## config.mk

```make
export PLATFORM = ihp-sg13g2
export DESIGN_NAME = debounced_encoder
export DESIGN_NICKNAME = d
export VERILOG_FILES = /design/src/rtl/debounced_encoder.sv
export SDC_FILE = /design/constraint.sdc
export NUM_CORES = 1
export LEC_CHECK = 0
export BUFFER_PORTS_ARGS = -buffer_cell sg13g2_buf_4
export CELL_PAD_IN_SITES_DETAIL_PLACEMENT = 1
export CELL_PAD_IN_SITES_GLOBAL_PLACEMENT = 2
export CORE_MARGIN = 17
export CORE_UTILIZATION = 30
export CTS_CLUSTER_DIAMETER = 100
export DETAILED_ROUTE_END_ITERATION = 12
export PLACE_DENSITY = 0.74
export SLEW_MARGIN = 20
export SYNTH_ARGS = -nofsm -noshare
export SYNTH_HDL_FRONTEND = slang
export SYNTH_SLANG_ARGS = --single-unit
```

## constraint.sdc

```tcl
create_clock -name CLK -period 2.5 [get_ports CLK]
set_clock_uncertainty 0.2 [all_clocks]
set_input_delay 0.25 -clock CLK [delete_from_list [all_inputs] [get_ports CLK]]
set_output_delay 0.25 -clock CLK [all_outputs]
set_load 0.02 [all_outputs]
```

## src/rtl/debounced_encoder.sv

```systemverilog
// rtl/debounced_encoder.sv - debounced active-low one-hot to 2-bit encoder
// Synchronizes D/E, qualifies a pattern for STABLE_CYCLES, then emits one code per press.
module debounced_encoder #(
    parameter int STABLE_CYCLES = 4
) (
    input  logic       CLK,
    input  logic       RST,
    input  logic [0:3] D,
    input  logic       E,
    input  logic       ACK,
    output logic       A,
    output logic       B,
    output logic       V,
    output logic       ERR
);

    localparam logic [1:0] S_IDLE    = 2'd0;
    localparam logic [1:0] S_SETTLE  = 2'd1;
    localparam logic [1:0] S_HOLD    = 2'd2;
    localparam logic [1:0] S_RELEASE = 2'd3;
    localparam logic [7:0] LIMIT     = 8'(STABLE_CYCLES);

    logic [0:3] d_s1_q, d_s2_q;
    logic       e_s1_q, e_s2_q;
    logic [1:0] state_q, state_d;
    logic [7:0] cnt_q, cnt_d;
    logic [0:3] cap_q, cap_d;
    logic       a_q, a_d, b_q, b_d, v_q, v_d, err_q, err_d;

    logic [0:3] p;
    logic       p_idle;
    logic       p_single;
    logic [2:0] n_low;
    logic [1:0] cap_code;

    // Synchronizers reset to the idle level so reset release never looks like a press.
    always_ff @(posedge CLK) begin
        if (RST) begin
            d_s1_q <= 4'b1111;
            d_s2_q <= 4'b1111;
            e_s1_q <= 1'b1;
            e_s2_q <= 1'b1;
        end else begin
            d_s1_q <= D;
            d_s2_q <= d_s1_q;
            e_s1_q <= E;
            e_s2_q <= e_s1_q;
        end
    end

    assign p        = e_s2_q ? 4'b1111 : d_s2_q;
    assign p_idle   = (p == 4'b1111);
    assign n_low    = 3'($countones(~p));
    assign p_single = (n_low == 3'd1);

    always_comb begin
        cap_code = 2'd0;
        case (cap_q)
            4'b0111: cap_code = 2'd0;
            4'b1011: cap_code = 2'd1;
            4'b1101: cap_code = 2'd2;
            4'b1110: cap_code = 2'd3;
            default: cap_code = 2'd0;
        endcase
    end

    always_comb begin
        state_d = state_q;
        cnt_d   = cnt_q;
        cap_d   = cap_q;
        a_d     = a_q;
        b_d     = b_q;
        v_d     = v_q;
        err_d   = 1'b0;
        case (state_q)
            S_IDLE: begin
                if (!p_idle) begin
                    state_d = S_SETTLE;
                    cap_d   = p;
                    cnt_d   = 8'd1;
                end
            end
            S_SETTLE: begin
                if (p == cap_q) begin
                    if (cnt_q >= LIMIT) begin
                        cnt_d = 8'd0;
                        if (p_single) begin
                            {a_d, b_d} = cap_code;
                            v_d        = 1'b1;
                            state_d    = S_HOLD;
                        end else begin
                            err_d   = 1'b1;
                            state_d = S_RELEASE;
                        end
                    end else begin
                        cnt_d = cnt_q + 8'd1;
                    end
                end else if (p_idle) begin
                    state_d = S_IDLE;
                    cnt_d   = 8'd0;
                end else begin
                    cap_d = p;
                    cnt_d = 8'd1;
                end
            end
            S_HOLD: begin
                if (ACK) begin
                    v_d     = 1'b0;
                    cnt_d   = 8'd0;
                    state_d = S_RELEASE;
                end
            end
            S_RELEASE: begin
                // Counts consecutive idle cycles; exits before the counter can exceed LIMIT.
                if (!p_idle) begin
                    cnt_d = 8'd0;
                end else if (cnt_q + 8'd1 >= LIMIT) begin
                    cnt_d   = 8'd0;
                    state_d = S_IDLE;
                end else begin
                    cnt_d = cnt_q + 8'd1;
                end
            end
            default: begin
                state_d = S_IDLE;
                cnt_d   = 8'd0;
            end
        endcase
    end

    always_ff @(posedge CLK) begin
        if (RST) begin
            state_q <= S_IDLE;
            cnt_q   <= 8'd0;
            cap_q   <= 4'b1111;
            a_q     <= 1'b0;
            b_q     <= 1'b0;
            v_q     <= 1'b0;
            err_q   <= 1'b0;
        end else begin
            state_q <= state_d;
            cnt_q   <= cnt_d;
            cap_q   <= cap_d;
            a_q     <= a_d;
            b_q     <= b_d;
            v_q     <= v_d;
            err_q   <= err_d;
        end
    end

    assign A   = a_q;
    assign B   = b_q;
    assign V   = v_q;
    assign ERR = err_q;

endmodule

```

==> out/metrics.csv, run 1 <==
metric,value,unit
fillers,525,
viasPerCell,5.74,
leakage,0.275,µW
yosys-top-cells-area,"dfrbpq_1, or2_1, a21oi_1",
fin_crit_sh,63.2,%
grt_pass1_vias,1062,
p_int,574,µW
wl,3940,µm
clk_latency,190,ps
total_power,678,µW
final_hold_viol_count,0,
r2r_end,B,
finalSetupViolCount,0,
first_pass_iters,4,
seq_area_frac_synth,50.1,%
reg2reg_depth,6,
hold_buffers,0,
relSlewSlack,89.5,%
ant_nets,0,
pwr-share-clk,22.8,%
min_path_cells,2,
ys_top_cells_by_count,"dfrbpq_1, or2_1, a21oi_1, nor2_1",
cts_sinks,23,
place_congestion,0.474,
dieHeight,121,µm
vias,1011,
hp-class,input port to flop,
ios,12,
fmax,0.633,GHz
grt_max_degree,9,
yosysTopAreaCell,dfrbpq_1,
cp-end-kind,flop,
r2r-start,cap_q[3],
avgSynthCellArea,16.4,µm²
crit_chain,"nor2b_2, a22oi_1, o21ai_1, nand4_1, or2_1, a21oi_1",
synth_seq_cells,23,
synth_cells,137,
grt_pass1_wl,6460,µm
min_to,d_s1_q[1],
drv_fanout,0,
wl_per_cell,22.4,µm
postCtsSetupBuffers,0,
root_buffer,buf_4,
dpl_cell_area,2560,µm²
port_buffers,11,
slowest_delay,300,ps
cts_resized,0,
dp_hpwl,2970,µm
required,2370,ps
area_growth_syn_to_layout,17.3,%
die_area,14500,µm²
switching_power,104,µW
die_w,121,µm
rsz0062_at_grt,false,
clock_path_buffers,2,
start_util,31.5,%
yosys.area.top_type_share,50.1,%
tapCellCount,0,
syn_area,2250,µm²
yosysUniqueCellTypes,30,
startpoint_type,flop,
run_status,"complete, no violations",
rrSetupSlack,920,ps
ir_drop,2.01,mV
synth_most_common_cell,dfrbpq_1,
cts_buffers,5,
tns,0,ps
ys_warn_count,1,
maxSlewViolCount,0,
antenna_found_initial,0,
slowest_stage,nand4_1,
crit_fanout,6,
pwr_density_cell,257,nW/µm²
track_usage,4.01,%
first_iter_violations,71,
seq_power_share,71.9,%
power.share.switching,15.3,%
cts_max_level,2,
clk_pin_slew,50,ps
diodes,0,
fp-row-count,22,
critical_path_arrival,1450,ps
min-delay-start,D[1],
cts_tree,done,
fin_crit,1580,ps
stdcell_area,2640,µm²
layout.nets,185,
coreArea,7150,µm²
synthFlopType,dfrbpq_1,
drc_errors,0,
worst_slew_pin_slew,263,ps
power_frac_comb,5.4,%
cap_violations,0,
crit_type,flop to flop,
drive_above_1_share,11.9,%
grt-ovfl-total,0,
registers in the layout (all words and copies together), names as in the netlist:
register,flops
V,1
d_s2_q,4
cap_q,4
state_q,2
cnt_q,3
A,1
d_s1_q,4
ERR,1
B,1
e_s1_q,1
e_s2_q,1
cells by family after synthesis:
group | Yosys count | synth area share (%)
AO/OA/AOI/OAI | 29 | 13.3
XOR/XNOR | 4 | 2.58
buffers and inverters | 9 | 2.90
flip-flops | 23 | 50.1
multiplexers | 5 | 4.03
other | 1 | 0.323
AND/OR/NAND/NOR | 66 | 26.8
through the flow:
step | std cells | utilization [%] | setup slack (ps) | hold WS (ps)
finish | 176 | 36.9 | 919 | 33.5
global route | 176 | 36.9 | 752 | 20.8
CTS | 176 | 36.9 | 901 | 28.1
detailed placement | 170 | 35.9 | 927 | 70.0
global placement | 170 | 35.9 | 990 | 68.9
floorplan | 159 | - | 1170 | 66.5
placed cells by master, fill, tap and decap left out:
| cell type | n |
|---|---|
| nor2_2 | 1 |
| nor2b_1 | 4 |
| a21o_1 | 2 |
| nor3_1 | 1 |
| tiehi | 23 |
| xor2_1 | 2 |
| or2_2 | 1 |
| nand2b_1 | 4 |
| xnor2_1 | 2 |
| nand2_1 | 6 |
| inv_1 | 5 |
| a21oi_1 | 12 |
| and2_2 | 1 |
| mux2_1 | 5 |
| dfrbpq_1 | 23 |
| nand3b_1 | 1 |
| or2_1 | 16 |
| and4_1 | 1 |
| or3_1 | 2 |
| a22oi_1 | 4 |
| nand4_1 | 2 |
| nand3_1 | 5 |
| buf_4 | 16 |
| nor2b_2 | 2 |
| a221oi_1 | 4 |
| nor2_1 | 11 |
| buf_1 | 5 |
| o21ai_1 | 7 |
| and2_1 | 7 |
| nor4_1 | 1 |
cell type report:
cell class	count	area, µm²	area share (%)
Clock buffer	5	72.6	2.75
Clock inverter	1	5.44	0.206
Inverter	4	21.8	0.825
Multi-Input combinational cell	104	1050	39.8
Sequential cell	23	1130	42.7
Tie cell	23	167	6.32
Timing Repair Buffer	16	196	7.42
worst max-delay path: cells and delay by family (launching register included):
family | cells | cell delay [ps]
and+or+nand+nor | 3 | 620
AOI/OAI and AO/OA | 3 | 390
DFF | 1 | 240
worst max path at each step:
stage	start	endpoint	slack, ps
after floorplan	cap_q[3]	B	1170
after global routing	d_s2_q[2]	B	750
after CTS	d_s2_q[2]	B	900
after detailed placement	d_s2_q[2]	B	930
after global placement	cap_q[3]	B	990
final	cap_q[3]	B	920
per-layer routing:
layer / routed length [µm] / vias up / global-route usage [%] / share of wire (%)
Metal4: 136 / 0 / 0.327 / 3.4
Metal5: 0 / - / 0 / 0
Metal3: 1620 / 24 / 5.81 / 41
Metal1: - / 544 / - / -
Metal2: 2180 / 443 / 10.5 / 55
power groups by stage:
stage	logic [µW]	clock network [µW]	registers, µW
finish	36.4	154	487
global route	41.0	176	487
CTS	36.5	162	487
detailed placement	35.8	0	493
global placement	34.7	0	493
floorplan	24.2	0	491
Note: power is estimated with default switching activity, not from simulation.
==> run 2, diff against run 1 <==
==> constraint.sdc (replaced) <==
create_clock -name CLK -period 1.48 [get_ports CLK]
set_clock_uncertainty 0.2 [all_clocks]
set_input_delay 0.148 -clock CLK [delete_from_list [all_inputs] [get_ports CLK]]
set_output_delay 0.148 -clock CLK [all_outputs]
set_load 0.02 [all_outputs]
==> out/metrics.csv, run 2 (synthesized netlist as in run 1, its figures left out) <==
metric,value,unit,change
rsz0062_at_grt,true,,
crit_chain,"nor2b_2, a22oi_1, o21ai_1, buf_2, and2_2, nand3_1, nor4_1",,
drive_above_1_share,18.7,%,+6.8 points
cts_max_level,2,,unchanged
cap_violations,0,,unchanged
setup_ws,89.8,ps,-829 ps
grt_max_degree,9,,unchanged
first_pass_iters,4,,unchanged
coreArea,7150,µm²,unchanged
cts_tree,done,,
required,1330,ps,-1040 ps
cp-end-kind,flop,,
power.share.switching,15.6,%,+0.28 points
antenna_found_initial,0,,unchanged
run_status,"complete, no violations",,
die_area,14500,µm²,unchanged
slowest_delay,210,ps,-90 ps
switching_power,182,µW,+75%
first_iter_violations,58,,-18%
fin_util,40.3,%,+3.4 points
start_util,31.5,%,unchanged
worst_slew_pin_slew,245,ps,-17.9 ps
ir_drop,3.31,mV,+65%
dpl_cell_area,2630,µm²,+2.8%
drc_errors,0,,unchanged
leakage,0.262,µW,-4.9%
clk_pin_slew,50,ps,about the same
critical_path_arrival,1240,ps,-210 ps
slowest_stage,dfrbpq_2,,
fin_crit,1390,ps,-191 ps
crit_fanout,5,,-1
fp-row-count,22,,unchanged
maxSlewViolCount,0,,unchanged
stdcell_area,2880,µm²,+9.1%
drv_fanout,0,,unchanged
crit_buf_inv,1,,+1
seq_power_share,70.9,%,-1.0 points
layout_common_cells,"tiehi, buf_1, or2_1, buf_4, dfrbpq_1",,
vias,1071,,+5.9%
wl,3960,µm,+0.48%
hp-class,input port to flop,,
viasPerCell,5.41,,-5.8%
grt-ovfl-total,0,,unchanged
rrSetupSlack,90,ps,-830 ps
area_growth_syn_to_layout,28.1,%,
finalSetupViolCount,0,,unchanged
fmax,0.719,GHz,+14%
place_congestion,0.474,,about the same
cts_buffers,5,,unchanged
relSlewSlack,90.2,%,+0.71 points
diodes,0,,unchanged
cts_sinks,23,,unchanged
track_usage,4.07,%,+0.057 points
port_buffers,11,,unchanged
dieHeight,121,µm,unchanged
clock_path_buffers,2,,unchanged
numPlacedInstances,180,,+5.9%
ios,12,,unchanged
path_delay_family,simple AND/OR/NAND/NOR gates,,
fillers,515,,-1.9%
final_hold_viol_count,0,,unchanged
root_buffer,buf_4,,
final_cells,198,,+13%
grt_pass1_vias,1124,,+5.8%
pwr_density_cell,404,nW/µm²,+57%
wl_per_cell,20.0,µm,-11%
clk_latency,200,ps,about the same
power_frac_comb,6.2,%,+0.8 points
dp_hpwl,3020,µm,+1.7%
layout.nets,207,,+12%
p_int,983,µW,+71%
dpl_worst_slack,-10.3,ps,-938 ps
startpoint_type,flop,,
ant_nets,0,,unchanged
layout_commonest_cell,tiehi,,
grt_pass1_wl,6620,µm,+2.4%
crit_type,flop to flop,,
die_w,121,µm,unchanged
reg_top3,"cap_q x4, d_s1_q x4, d_s2_q x4",,
tapCellCount,0,,unchanged
pwr-share-clk,22.8,%,about the same
fin_crit_sh,93.9,%,+31 points
-- run 2: cell count changes in the layout (fill, tap and decap cells not counted), moves of 4 or more --
| cell | previous run | this run |
|---|---|---|
| dfrbpq_2 | 0 | 8 |
| dfrbpq_1 | 23 | 15 |
| buf_1 | 5 | 18 |
| dlygate4sd3_1 | 0 | 5 |
| buf_2 | 0 | 4 |
-- run 2: timing repair --
item,CTS,global route
setup buffers,0,7
pin swaps,0,3
endpoints found under the hold margin,5,0
resized for setup,2,14
hold buffers,5,0
endpoints found under the setup margin,1,11
-- run 2: final cells by class --
class | count | area, µm² | area share [%]
flip-flops and latches | 23 | 1140 | 39.6
inverters | 4 | 21.8 | 0.756
clock inverters | 1 | 5.44 | 0.189
repair buffers | 38 | 408 | 14.2
multi-input cells | 104 | 1070 | 37.0
clock buffers | 5 | 72.6 | 2.52
tie cells | 23 | 167 | 5.79
-- run 2: per-layer routing --
| metal | vias to the layer above | global-route usage [%] | wire length [µm] |
|---|---|---|---|
| Metal1 | 588 | - | - |
| Metal2 | 473 | 10.5 | 2230 |
| Metal3 | 10 | 6.08 | 1660 |
| Metal4 | 0 | 0.229 | 68 |
| Metal5 | - | 0 | 0 |
-- run 2: worst paths after layout --
check	startpoint	endpoint	depth (start not counted)
worst min-delay path	ACK	V	3
worst max-delay path	d_s2_q[0]	ERR	7
worst min register to register	d_s1_q[3]	d_s2_q[3]	1
worst max register to register	d_s2_q[0]	ERR	7
-- run 2: worst reg2reg max path, stage delays in order, from the launching register on --
cell,delay [ps]
dfrbpq_2,210
nor2b_2,130
a22oi_1,80
o21ai_1,120
buf_2,110
and2_2,140
nand3_1,120
nor4_1,140
-- run 2: power by group through the flow --
stage	clock, µW	sequential, µW	combinational (µW)
finish	266	826	72.6
global route	304	826	80.9
CTS	281	823	69.6
detailed placement	0	833	61.1
global placement	0	832	59.7
floorplan	0	830	40.8
-- run 2: through the flow --
stage | setup TNS, ps | hold slack (ps) | total power [µW]
detailed placement | -10.3 | 71.7 | 894
floorplan | 0 | 53.2 | 870
global route | -32.2 | 43.7 | 1210
CTS | 0 | 16.2 | 1170
global placement | -8.80 | 69.5 | 892
finish | 0 | 25.5 | 1160
